### src/rtl/id_exe_reg.sv
// ID/EXE pipeline register: carries decoded control and operands into EXE,
// squashing on flush, holding on freeze and inserting bubbles on load-use hazards.
module id_exe_reg #(
    parameter int WORD_LEN          = 16,
    parameter int REG_FILE_ADDR_LEN = 4,
    parameter int EXE_CMD_LEN       = 4
) (
    input  logic                         clk,
    input  logic                         rst,
    input  logic                         freeze,
    input  logic                         flush,
    input  logic                         hazard_detected,
    input  logic                         WB_EN_in,
    input  logic                         MEM_R_EN_in,
    input  logic                         MEM_W_EN_in,
    input  logic [EXE_CMD_LEN-1:0]       EXE_CMD_in,
    input  logic [WORD_LEN-1:0]          val1_in,
    input  logic [WORD_LEN-1:0]          val2_in,
    input  logic [WORD_LEN-1:0]          st_val_in,
    input  logic [REG_FILE_ADDR_LEN-1:0] src1_in,
    input  logic [REG_FILE_ADDR_LEN-1:0] src2_forw_in,
    input  logic [REG_FILE_ADDR_LEN-1:0] dest_in,
    input  logic [7:0]                   SLLAmount_in,
    input  logic [1:0]                   branch_comm_in,
    input  logic [WORD_LEN-1:0]          PC_in,
    output logic                         WB_EN_out,
    output logic                         MEM_R_EN_out,
    output logic                         MEM_W_EN_out,
    output logic [EXE_CMD_LEN-1:0]       EXE_CMD_out,
    output logic [WORD_LEN-1:0]          val1_out,
    output logic [WORD_LEN-1:0]          val2_out,
    output logic [WORD_LEN-1:0]          st_val_out,
    output logic [REG_FILE_ADDR_LEN-1:0] src1_out,
    output logic [REG_FILE_ADDR_LEN-1:0] src2_forw_out,
    output logic [REG_FILE_ADDR_LEN-1:0] dest_out,
    output logic [7:0]                   SLLAmount_out,
    output logic [1:0]                   branch_comm_out,
    output logic [WORD_LEN-1:0]          PC_out,
    output logic                         valid_out,
    output logic [7:0]                   bubble_cnt
);

    logic bubble;
    logic load_data;
    logic load_ctrl;

    // flush squashes even while frozen; a hazard only squashes when not frozen
    assign bubble    = flush || (hazard_detected && !freeze);
    assign load_data = !flush && !freeze;
    assign load_ctrl = load_data && !hazard_detected;

    always_ff @(posedge clk or posedge rst) begin
        if (rst) begin
            WB_EN_out       <= 1'b0;
            MEM_R_EN_out    <= 1'b0;
            MEM_W_EN_out    <= 1'b0;
            EXE_CMD_out     <= '0;
            branch_comm_out <= '0;
            valid_out       <= 1'b0;
            bubble_cnt      <= '0;
        end else if (bubble) begin
            // constants only, so X control inputs never reach a bubble
            WB_EN_out       <= 1'b0;
            MEM_R_EN_out    <= 1'b0;
            MEM_W_EN_out    <= 1'b0;
            EXE_CMD_out     <= '0;
            branch_comm_out <= '0;
            valid_out       <= 1'b0;
            if (bubble_cnt != 8'hFF)
                bubble_cnt <= bubble_cnt + 8'd1;
        end else if (load_ctrl) begin
            WB_EN_out       <= WB_EN_in;
            MEM_R_EN_out    <= MEM_R_EN_in;
            MEM_W_EN_out    <= MEM_W_EN_in;
            EXE_CMD_out     <= EXE_CMD_in;
            branch_comm_out <= branch_comm_in;
            valid_out       <= 1'b1;
        end
    end

    always_ff @(posedge clk or posedge rst) begin
        if (rst) begin
            val1_out      <= '0;
            val2_out      <= '0;
            st_val_out    <= '0;
            src1_out      <= '0;
            src2_forw_out <= '0;
            dest_out      <= '0;
            SLLAmount_out <= '0;
            PC_out        <= '0;
        end else if (load_data) begin
            val1_out      <= val1_in;
            val2_out      <= val2_in;
            st_val_out    <= st_val_in;
            src1_out      <= src1_in;
            src2_forw_out <= src2_forw_in;
            dest_out      <= dest_in;
            SLLAmount_out <= SLLAmount_in;
            PC_out        <= PC_in;
        end
    end

endmodule

### config.mk
export PLATFORM = ihp-sg13g2
export DESIGN_NAME = id_exe_reg
export DESIGN_NICKNAME = d
export VERILOG_FILES = /design/src/rtl/id_exe_reg.sv
export SDC_FILE = /design/constraint.sdc
export NUM_CORES = 1
export LEC_CHECK = 0
export BUFFER_PORTS_ARGS = -buffer_cell sg13g2_buf_4
export CAP_MARGIN = 20
export CELL_PAD_IN_SITES_DETAIL_PLACEMENT = 1
export CELL_PAD_IN_SITES_GLOBAL_PLACEMENT = 1
export CORE_MARGIN = 20
export CORE_UTILIZATION = 39
export DETAILED_ROUTE_END_ITERATION = 16
export GPL_TIMING_DRIVEN = 0
export HOLD_SLACK_MARGIN = 0.08
export PLACE_DENSITY_LB_ADDON = 0.1
export SETUP_SLACK_MARGIN = 0.4
export SKIP_LAST_GASP = 1
export SLEW_MARGIN = 25
export SYNTH_ARGS = -nofsm -noshare
export SYNTH_HDL_FRONTEND = slang
export SYNTH_SLANG_ARGS = --single-unit
### constraint.sdc
create_clock -name clk -period 3 [get_ports clk]
set_clock_uncertainty 0.2 [all_clocks]
set_input_delay 0 -clock clk [delete_from_list [all_inputs] [get_ports clk]]
set_output_delay 0 -clock clk [all_outputs]
set_load 0.01 [all_outputs]
==> results of run 1 <==
-- state kept, by name (all words and copies together), names as in the netlist, 8 cells and up --
register,count
PC_out,16
SLLAmount_out,8
bubble_cnt,8
st_val_out,16
val1_out,16
val2_out,16
-- layout by cell type (no fill, tap or decap), drive strengths merged --
cell type,netlist,layout
nor2,13,13
a22oi,9,9
nand3,1,1
or2,1,1
dfrbpq,102,102
a21o,1,1
o21ai,1,1
mux2,88,88
inv,4,14
and2,1,1
buf,11,257
a21oi,7,7
and4,1,1
nand2b,2,2
nand2,4,4
dlygate4sd3,0,223
nand4,2,2
and3,1,1
-- worst min path at each step --
stage / cells past startpoint / from / end
2_1_floorplan: 2 / EXE_CMD_in[0] / EXE_CMD_out[0]
3_3_place_gp: 3 / EXE_CMD_in[3] / EXE_CMD_out[3]
3_5_place_dp: 3 / MEM_W_EN_in / MEM_W_EN_out
4_1_cts: 2 / val1_in[4] / val1_out[4]
5_1_grt: 5 / freeze / val1_out[12]
6_report: 5 / freeze / val1_out[12]
-- area by class of cell --
class,count,area [um^2],area share
repair buffers,452,6750,0.468
clock buffers,17,392,0.0272
clock inverters,10,54.4,0.00377
inverters,4,21.8,0.00151
plain buffers,11,200,0.0138
flip-flops and latches,102,5000,0.346
multi-input cells,132,2010,0.139
-- kinds of logic (layout without fill, tap and decap cells) --
kind of cell | after synthesis | count (layout) | synth area share
compound gates | 18 | 18 | 0.0261
simple gates | 26 | 26 | 0.0309
buf+inv | 15 | 494 | 0.0306
mux | 88 | 88 | 0.221
flops | 102 | 102 | 0.691
-- critical path: stages --
cell and delay (ns):
dlygate4sd3_1 0.37, buf_4 0.09, buf_2 0.09, buf_1 0.19, nor2_2 0.17, buf_8 0.12
buf_1 0.33, buf_8 0.18, buf_1 0.25, mux2_1 0.24
-- stage by stage --
stage                     instance area, um^2  hold slack (ns)
after floorplan                          7230          -0.0857
after global placement                  10100          -0.0223
after global routing                    14400            0.121
after detailed placement                10300          -0.0130
after CTS                               12400           -0.356
final                                   14400            0.125
-- report_power, final --
part / total (mW) / internal (mW) / switching, mW
registers: 2.21 / 2.07 / 0.131
logic: 0.856 / 0.555 / 0.300
clock network: 0.796 / 0.414 / 0.382
total: 3.86 / 3.04 / 0.814
-- metal layers --
metal,vias to the layer above,track usage,share of wire
Metal5,-,0,0
Metal4,0,0.00147,0.048
Metal3,165,0.138,0.36
Metal2,2290,0.272,0.59
Metal1,1923,-,-
-- repair_timing --
item                                   4_1_cts  5_1_grt
setup buffers                                0        0
endpoints found under the hold margin      110       73
gates resized for setup                      0        0
hold buffers                               102      121
==> key figures, run 1 <==
Routing
  – Metal4 routed WL: 1510 um
  – Post-DRT Antenna Nets: 0
  – DR vias: 4378
  – Via density: 6.01
  – WL per Instance: 43.5 um
  – Metal3 routed WL: 11500 um
  – Drt pass-1 iters: 4
  – Wl on Metal2: 18700 um
  – Initial DRC Count: 324
  – Remaining DRCs: 0
  – Detailed-route wire length: 31700 um

Setup path
  – FF-to-FF path depth: 4
  – WS Path Type: in2reg
  – Req. time, crit path: 3.02 ns
  – Worst Setup EP: dest_out[0]
  – Reg2reg start: EXE_CMD_out[0]
  – Crit-path max FO: 8
  – Worst reg2reg setup slack: 1.28 ns
  – Reg-to-Reg End: EXE_CMD_out[0]
  – Crit end category: flop
  – Setup crit start: flush
  – CP arrival: 2.03 ns
  – CP startpoint kind: input pin

Placed design
  – # port buffers: 199
  – DP HPWL: 14600 um
  – Setup WS pre-CTS: 1.17 ns
  – Gp weighted congestion: 0.601
  – Placed Cells: 478

Finish
  – Layout cell share with drive strength beyond 1: 0.317
  – Utilization after layout: 0.803
  – Diode count: 0
  – Nets: 818
  – Layout Cells excl Fill: 728
  – Area Growth Syn to Fin: 99.5%
  – Fillers: 902

Power
  – Static Leakage: 313 nW
  – Total design power: 3.86 mW
  – Max IR drop VDD: 3.05 mV
  – PwrDens: 267 mW/mm^2

CTS
  – Num CTS Buffers: 17
  – Worst-skew pair later-pin latency: 0.35 ns
  – Clock slew at reported path FFs: 0.04 ns
  – CTS tree: done
  – CTS Buffer Depth: 2
  – Root Driver: buf_4
  – Clock Sinks: 102
  – # H-tree levels: 4

Global routing
  – Pin count of the biggest net entering global routing: 17
  – First-pass GRT wire length: 32900 um
  – GRT overflow: 0
  – Vias in the first global route: 3809
  – Global-route usage over all layers: 0.0985
  – Initial antenna violation count: 0

Floorplan
  – Die Area: 0.0310 mm^2
  – Num rows: 35
  – Die Span X: 176 um
  – Starting density of the core: 0.402
  – Die Ht: 176 um
  – Tap cells: 0
  – I/O pins: 200
  – Total core area: 0.0180 mm^2

Synth
  – Synth area leader: dfrbpq_1
  – Most frequent cell after synthesis: dfrbpq_1
  – Top post-synthesis cells by area: dfrbpq_1 69%, mux2_1 22%, buf_8 2.3%
  – Synth Register Bits: 102
  – Main synth FF type: dfrbpq_1
  – Post-synth net total: 347
  – Most frequent cells after synthesis: 102 x dfrbpq_1, 86 x mux2_1, 12 x nor2_1, 9 x a22oi_1, 7 x buf_8
  – Yosys warns: 1
  – Netlist cell types: 22
  – Mapped Cells: 249
  – Sequential cell area fraction in the yosys report: 0.691
  – Yosys top cell area share: 0.691
  – Post-Synthesis Cell Area: 0.00723 mm^2
  – Post-synthesis area per instance: 29.0 um^2

Timing
  – Setup TNS: 0 ns
  – Final hold vios: 0
  – F_max: 0.499 GHz
  – PnR worst setup slack: 0.995 ns
  – Setup Viol. Count Final: 0
  – Min cycle time layout: 2.01 ns
  – Final worst path period share: 0.668
  – RSZ-0062 raised after global routing: no
  – Slew at the pin closest to its max-slew limit: 0.398 ns
  – Pins Over Slew Limit: 0
  – Relative slew slack: 0.841
  – Max-fanout violation count: 1

Min path
  – Hold Crit Class: in2reg

Outcome
  – Failing checks: fanout limit
  – Status: finished, violations left

Run
  – Total of max-cap violations: 0
Note: power is estimated with default switching activity, not from simulation.
==> inputs of run 2 (changes only) <==
- clock period: 3 -> 2 ns (I/O delays scaled with it)
==> run 2 against run 1 <==
Effect of this change:
- the flow still finishes with violations (fanout limit)
- first-iteration DRC count unchanged
- core utilization fell by 0.39 points
- register-to-register slack lost 0.70 ns
- flip-flop and latch count stayed put
- critical path depth decreased by 3
- sequential power is 49% higher
- combinational power is 50% higher
- clock power up 48%
- routed wire length fell by 2.9%
- non-clock buffer count fell by 5
- total power up 49%
- cell area is 0.49% lower
- critical path type unchanged
- largest power group unchanged
- highest routed layer unchanged
==> key figures, run 2 (synthesis results as in run 1) <==
Routing
  – Initial DRC Count: 324 (unchanged)
  – Detailed-route wire length: 30800 um (was 31700 um)
  – Drt pass-1 iters: 4 (unchanged)
  – Metal4 routed WL: 1950 um (was 1510 um)
  – WL per Instance: 42.6 um (was 43.5 um)
  – Wl on Metal2: 17400 um (was 18700 um)
  – Remaining DRCs: 0 (unchanged)
  – Post-DRT Antenna Nets: 0 (unchanged)
  – Via density: 5.87 (was 6.01)
  – DR vias: 4243 (was 4378)
  – Metal3 routed WL: 11500 um (about the same)

Power
  – Static Leakage: 318 nW (was 313 nW)
  – Clock power share: 0.205 (was 0.206)
  – Max IR drop VDD: 4.64 mV (was 3.05 mV)
  – Total design power: 5.76 mW (was 3.86 mW)
  – Int Pwr: 4.57 mW (was 3.04 mW)
  – Psw: 1.19 mW (was 0.814 mW)
  – PwrDens: 401 mW/mm^2 (was 267 mW/mm^2)
  – Net switching fraction of the power: 0.207 (was 0.211)
  – Combinational share of power: 0.222 (about the same)
  – Part of the power in registers: 0.573 (was 0.572)

Setup path
  – Reg-to-Reg End: bubble_cnt[6] (was EXE_CMD_out[0])
  – FF-to-FF path depth: 4 (unchanged)
  – Worst reg2reg setup slack: 0.58 ns (was 1.28 ns)
  – Req. time, crit path: 1.99 ns (was 3.02 ns)
  – CP startpoint kind: input pin (unchanged)
  – Crit end category: flop (unchanged)
  – CP arrival: 1.57 ns (was 2.03 ns)
  – WS Path Type: in2reg (unchanged)
  – Setup crit start: hazard_detected (was flush)
  – Crit-path max FO: 8 (unchanged)
  – Reg2reg start: bubble_cnt[0] (was EXE_CMD_out[0])
  – Worst Setup EP: EXE_CMD_out[3] (was dest_out[0])

Timing
  – Slew at the pin closest to its max-slew limit: 0.362 ns (was 0.398 ns)
  – Min cycle time layout: 1.57 ns
  – Setup TNS: 0 ns (unchanged)
  – Final hold vios: 0 (unchanged)
  – Max-fanout violation count: 1 (unchanged)
  – RSZ-0062 raised after global routing: no (unchanged)
  – Setup Viol. Count Final: 0 (unchanged)
  – Pins Over Slew Limit: 0 (unchanged)
  – Final worst path period share: 0.787
  – F_max: 0.635 GHz
  – Relative slew slack: 0.855 (was 0.841)

Global routing
  – First-pass GRT wire length: 33200 um (was 32900 um)
  – Initial antenna violation count: 0 (unchanged)
  – Pin count of the biggest net entering global routing: 17 (unchanged)
  – Global-route usage over all layers: 0.100 (was 0.0985)
  – GRT overflow: 0 (unchanged)
  – Vias in the first global route: 3832 (was 3809)

CTS
  – Post-CTS Setup Inserts: 0 (unchanged)
  – Clock slew at reported path FFs: 0.04 ns (about the same)
  – CTS Buffer Depth: 2 (unchanged)
  – Worst-skew pair later-pin latency: 0.34 ns (was 0.35 ns)
  – CTS-repair resized insts: 0 (unchanged)
  – # H-tree levels: 4 (unchanged)
  – Root Driver: buf_4 (unchanged)
  – Num CTS Buffers: 17 (unchanged)
  – Clock Sinks: 102 (unchanged)
  – CTS tree: done (unchanged)

Outcome
  – Status: finished, violations left (unchanged)
  – Failing checks: fanout limit (unchanged)

Floorplan
  – Die Ht: 176 um (unchanged)
  – Tap cells: 0 (unchanged)
  – I/O pins: 200 (unchanged)
  – Starting density of the core: 0.402 (unchanged)
  – Total core area: 0.0180 mm^2 (unchanged)
  – Num rows: 35 (unchanged)
  – Die Area: 0.0310 mm^2 (unchanged)
  – Die Span X: 176 um (unchanged)

Finish
  – Most common cell after layout, fill and taps aside: dlygate4sd3_1 (unchanged)
  – Final instance area: 0.0144 mm^2 (about the same)
  – Most frequent cells in the layout: 219 x dlygate4sd3_1, 200 x buf_4, 102 x dfrbpq_1 (was 223 x dlygate4sd3_1, 200 x buf_4, 102 x dfrbpq_1)
  – Diode count: 0 (unchanged)
  – Nets: 813 (was 818)
  – Area Growth Syn to Fin: 98.5% (was 99.5%)
  – Layout cell share with drive strength beyond 1: 0.321 (was 0.317)

Placed design
  – Placed cell area: 0.0103 mm^2 (about the same)
  – # port buffers: 199 (unchanged)
  – Gp weighted congestion: 0.588 (was 0.601)
  – DP HPWL: 15000 um (was 14600 um)

Run
  – Total of max-cap violations: 0 (unchanged)

Min path
  – Hold Crit Class: in2reg (unchanged)
run 2: metal layers:
metal   share of wire  global-route usage  vias up
Metal1              -                   -     1912
Metal3           0.37               0.144      150
Metal5              0                   0        -
Metal2           0.56               0.269     2181
Metal4          0.063             0.00279        0
run 2: worst max-delay path: stages:
cell and delay, ns:
dlygate4sd3_1 0.37, buf_4 0.09, nor2_1 0.14, buf_1 0.24, a22oi_1 0.16, dlygate4sd3_1 0.45, nor2_1 0.11
run 2: power by group through the flow:
stage | clock network (mW) | logic [mW] | registers (mW)
after global routing | 1.26 | 1.35 | 3.33
after floorplan | 0 | 0.266 | 3.31
after global placement | 0 | 0.872 | 3.28
after detailed placement | 0 | 0.900 | 3.28
after CTS | 1.16 | 1.05 | 3.26
final | 1.18 | 1.28 | 3.30
run 2: final cells by class:
class | count | area (um^2)
Timing Repair Buffer | 447 | 6680
Buffer | 11 | 200
Fill cell | 892 | 3620
Inverter | 4 | 23.6
Clock inverter | 10 | 54.4
Sequential cell | 102 | 5000
Multi-Input combinational cell | 132 | 2010
Clock buffer | 17 | 392
run 2: per-stage QoR:
stage / util / setup slack, ns / hold slack, ns / cells
floorplan: - / 0.700 / -0.0857 / 249
global placement: 0.563 / 0.271 / -0.0224 / 448
detailed placement: 0.575 / 0.207 / -0.0115 / 477
CTS: 0.693 / 0.574 / -0.364 / 607
global route: 0.799 / 0.389 / 0.108 / 723
finish: 0.799 / 0.426 / 0.105 / 723
run 2: worst min-delay path by stage:
stage	cells past startpoint	endpoint	start
after global placement	3	branch_comm_out[1]	branch_comm_in[1]
after global routing	5	val2_out[15]	freeze
after floorplan	2	EXE_CMD_out[0]	EXE_CMD_in[0]
final	5	PC_out[3]	freeze
after detailed placement	3	EXE_CMD_out[0]	EXE_CMD_in[0]
after CTS	2	val2_out[15]	val2_in[15]
run 2: repair_timing:
action,4_1_cts,5_1_grt
hold endpoints to repair,120,78
setup endpoints to repair,0,0
hold buffers,103,116
==> inputs of run 3 (changes only) <==
- ABC_AREA: not set -> 1
- CORE_UTILIZATION: 39 -> 38
- clock period: 2 -> 1.6 ns (I/O delays scaled with it)
==> run 3 against run 2 <==
Effect of this change:
- die area is 2.2% higher
- count of clock-buffer cells in the layout is 5 higher
- the run ends with hold timing, fanout limit unresolved
- routed wire length is 7.5% lower
- flip-flop and latch count stayed put
- first-iteration DRC count is 28% lower
==> key figures, run 3 <==
Synth
  – Mapped Cells: 278 (was 249)
  – Top post-synthesis cells by area: dfrbpq_1 69%, mux2_1 21%, nand3_1 2.0% (was dfrbpq_1 69%, mux2_1 22%, buf_8 2.3%)
  – Sequential cell area fraction in the yosys report: 0.689 (was 0.691)
  – Main synth FF type: dfrbpq_1 (unchanged)
  – Yosys top cell area share: 0.689 (was 0.691)
  – Post-Synthesis Cell Area: 0.00725 mm^2 (was 0.00723 mm^2)
  – Post-synthesis area per instance: 26.1 um^2 (was 29.0 um^2)
  – Yosys warns: 1 (unchanged)
  – Synth Register Bits: 102 (unchanged)
  – Synth area leader: dfrbpq_1 (unchanged)
  – Post-synth net total: 376 (was 347)
  – Most frequent cell after synthesis: dfrbpq_1 (unchanged)
  – Most frequent cells after synthesis: 102 x dfrbpq_1, 84 x mux2_1, 20 x inv_1, 19 x nand2_1, 16 x nand3_1 (was 102 x dfrbpq_1, 86 x mux2_1, 12 x nor2_1, 9 x a22oi_1, 7 x buf_8)
  – Netlist cell types: 15 (was 22)

CTS
  – Num CTS Buffers: 17 (unchanged)
  – Clock Sinks: 102 (unchanged)
  – Root Driver: buf_4 (unchanged)
  – Clock slew at reported path FFs: 0.04 ns (about the same)
  – # H-tree levels: 4 (unchanged)
  – CTS tree: done (unchanged)
  – CTS Buffer Depth: 2 (unchanged)
  – Worst-skew pair later-pin latency: 0.34 ns (about the same)

Finish
  – Reg area: 0.00500 mm^2 (about the same)
  – Footprint of the multi-input gates: 0.00207 mm^2 (was 0.00201 mm^2)
  – Nets: 830 (was 813)
  – Diode count: 0 (unchanged)
  – Layout cell share with drive strength beyond 1: 0.310 (was 0.321)
  – Area Growth Syn to Fin: 95.0% (was 98.5%)
  – Most common cell after layout, fill and taps aside: buf_4 (was dlygate4sd3_1)
  – Fillers: 941 (was 892)
  – Most frequent cells in the layout: 201 x buf_4, 195 x dlygate4sd3_1, 98 x dfrbpq_1 (was 219 x dlygate4sd3_1, 200 x buf_4, 102 x dfrbpq_1)

Setup path
  – CP max stage delay: 0.22 ns (was 0.45 ns)
  – CP arrival: 1.28 ns (was 1.57 ns)
  – Crit-path cells: inv_2, nor3_2, nand4_1, buf_2, nand2_2, nand2_1, nand2_1 (was dlygate4sd3_1, buf_4, nor2_1, buf_1, a22oi_1, dlygate4sd3_1, nor2_1)
  – Req. time, crit path: 1.62 ns (was 1.99 ns)
  – CP max stage cell: dfrbpq_2 (was dlygate4sd3_1)
  – Crit-path max FO: 6 (was 8)
  – Most used cell, CP: nand2_1
  – Crit end category: flop (unchanged)
  – CP startpoint kind: flop (was input pin)
  – WS Path Type: reg2reg (was in2reg)

Power
  – Int Pwr: 5.64 mW (was 4.57 mW)
  – PwrDens: 503 mW/mm^2 (was 401 mW/mm^2)
  – Clock power share: 0.216 (was 0.205)
  – Max IR drop VDD: 6.10 mV (was 4.64 mV)
  – Combinational share of power: 0.214 (was 0.222)
  – Net switching fraction of the power: 0.207 (about the same)
  – Part of the power in registers: 0.571 (was 0.573)
  – Psw: 1.47 mW (was 1.19 mW)
  – Static Leakage: 339 nW (was 318 nW)

Routing
  – Wl on Metal2: 17300 um (was 17400 um)
  – Metal4 routed WL: 524 um (was 1950 um)
  – Via density: 5.53 (was 5.87)
  – Drt pass-1 iters: 4 (unchanged)
  – WL per Instance: 38.2 um (was 42.6 um)
  – Post-DRT Antenna Nets: 0 (unchanged)
  – DR vias: 4123 (was 4243)
  – Detailed-route wire length: 28500 um (was 30800 um)
  – Metal3 routed WL: 10700 um (was 11500 um)
  – Remaining DRCs: 0 (unchanged)
  – Initial DRC Count: 232 (was 324)

Run
  – Total of max-cap violations: 0 (unchanged)

Min path
  – Hold Crit Class: in2reg (unchanged)

Timing
  – Max-fanout violation count: 1 (unchanged)
  – Min cycle time layout: 1.26 ns
  – Relative slew slack: 0.891 (was 0.855)
  – PnR worst setup slack: 0.336 ns (was 0.426 ns)
  – RSZ-0062 raised after global routing: yes (was no)
  – Final hold vios: 10 (was 0)
  – Pins Over Slew Limit: 0 (unchanged)
  – Slew at the pin closest to its max-slew limit: 0.272 ns (was 0.362 ns)
  – Hold_ws: -0.371 ns (was 0.105 ns)
  – Final worst path period share: 0.790
  – Setup Viol. Count Final: 0 (unchanged)
  – F_max: 0.791 GHz
  – Setup TNS: 0 ns (unchanged)

Global routing
  – Metal4 GRT Util: 0.00101 (was 0.00279)
  – Global-route usage over all layers: 0.0959 (was 0.100)
  – Metal3 Use GR: 0.130 (was 0.144)
  – Initial antenna violation count: 0 (unchanged)
  – Pin count of the biggest net entering global routing: 17 (unchanged)
  – Vias in the first global route: 3947 (was 3832)
  – GRT overflow: 0 (unchanged)
  – Grt Metal2 use: 0.269 (about the same)
  – First-pass GRT wire length: 32400 um (was 33200 um)
  – Global routing's busiest layer: Metal2 (unchanged)

Floorplan
  – Num rows: 35 (unchanged)
  – Die Span X: 178 um (was 176 um)
  – Total core area: 0.0182 mm^2 (was 0.0180 mm^2)
  – Tap cells: 0 (unchanged)
  – Die Area: 0.0317 mm^2 (was 0.0310 mm^2)
  – Die Ht: 178 um (was 176 um)
  – I/O pins: 200 (unchanged)
  – Starting density of the core: 0.398 (was 0.402)

Placed design
  – Setup WS pre-CTS: 0.0249 ns (was 0.207 ns)
  – DP HPWL: 15500 um (was 15000 um)
  – Gp weighted congestion: 0.527 (was 0.588)
  – # port buffers: 199 (unchanged)

Outcome
  – Status: finished, violations left (unchanged)
  – Failing checks: hold timing, fanout limit (was fanout limit)
[run 3: cell families after synthesis]
| kind of cell | synth area share |
|---|---|
| DFF | 0.689 |
| muxes | 0.210 |
| and+or+nand+nor | 0.0511 |
| buffers and inverters | 0.0260 |
| AOI/OAI and AO/OA | 0.0175 |
| xor gates and xnor gates | 0.00601 |
[run 3: power groups by stage]
stage          Combinational [mW]  Sequential [mW]  Clock, mW
2_1_floorplan               0.332             4.10          0
3_3_place_gp                 1.07             4.05          0
3_5_place_dp                 1.11             4.06          0
4_1_cts                      1.29             4.03       1.50
5_1_grt                      1.61             4.08       1.63
6_report                     1.52             4.06       1.53
[run 3: final cells by class]
class | instances | share of cell area
multi-input cells | 145 | 0.146
clock buffers | 22 | 0.0303
inverters | 20 | 0.00834
plain buffers | 11 | 0.00565
repair buffers | 435 | 0.452
flip-flops and latches | 102 | 0.354
clock inverters | 10 | 0.00385
[run 3: worst paths after layout]
path	startpoint	endpoint	slack, ns	cells past startpoint
max reg2reg	bubble_cnt[2]	bubble_cnt[4]	0.34	7
min	freeze	valid_out	-0.37	2
min reg2reg	SLLAmount_out[5]	SLLAmount_out[5]	0.12	1
min in group asynchronous	rst	bubble_cnt[1]	0.38	5
max	bubble_cnt[2]	bubble_cnt[4]	0.34	7
max in group asynchronous	rst	bubble_cnt[4]	0.43	6
[run 3: layer usage]
metal	share of wire	vias to the layer above
Metal2	0.61	2099
Metal5	0	-
Metal3	0.38	69
Metal4	0.018	0
Metal1	-	1955
[run 3: stage by stage]
| step | cell area (um^2) | util | power, mW | instances |
|---|---|---|---|---|
| after floorplan | 7260 | - | 4.43 | 278 |
| after global placement | 10100 | 0.557 | 5.12 | 477 |
| after detailed placement | 10400 | 0.570 | 5.17 | 509 |
| after CTS | 12700 | 0.697 | 6.82 | 656 |
| after global routing | 14100 | 0.776 | 7.32 | 745 |
| final | 14100 | 0.776 | 7.11 | 745 |
[run 3: worst max-delay path: cells and delay by family (launching register included)]
kind                   cells  cell delay (ns)
and+or+nand+nor            5             0.54
buffers and inverters      2             0.19
DFF                        1             0.22
[run 3: what timing repair did]
| item | CTS | global route |
|---|---|---|
| setup buffers | 5 | 4 |
| gates resized for setup | 2 | 4 |
| pin swaps | 3 | 3 |
| endpoints found under the hold margin | 107 | 60 |
| hold buffers | 110 | 85 |
| endpoints found under the setup margin | 22 | 8 |
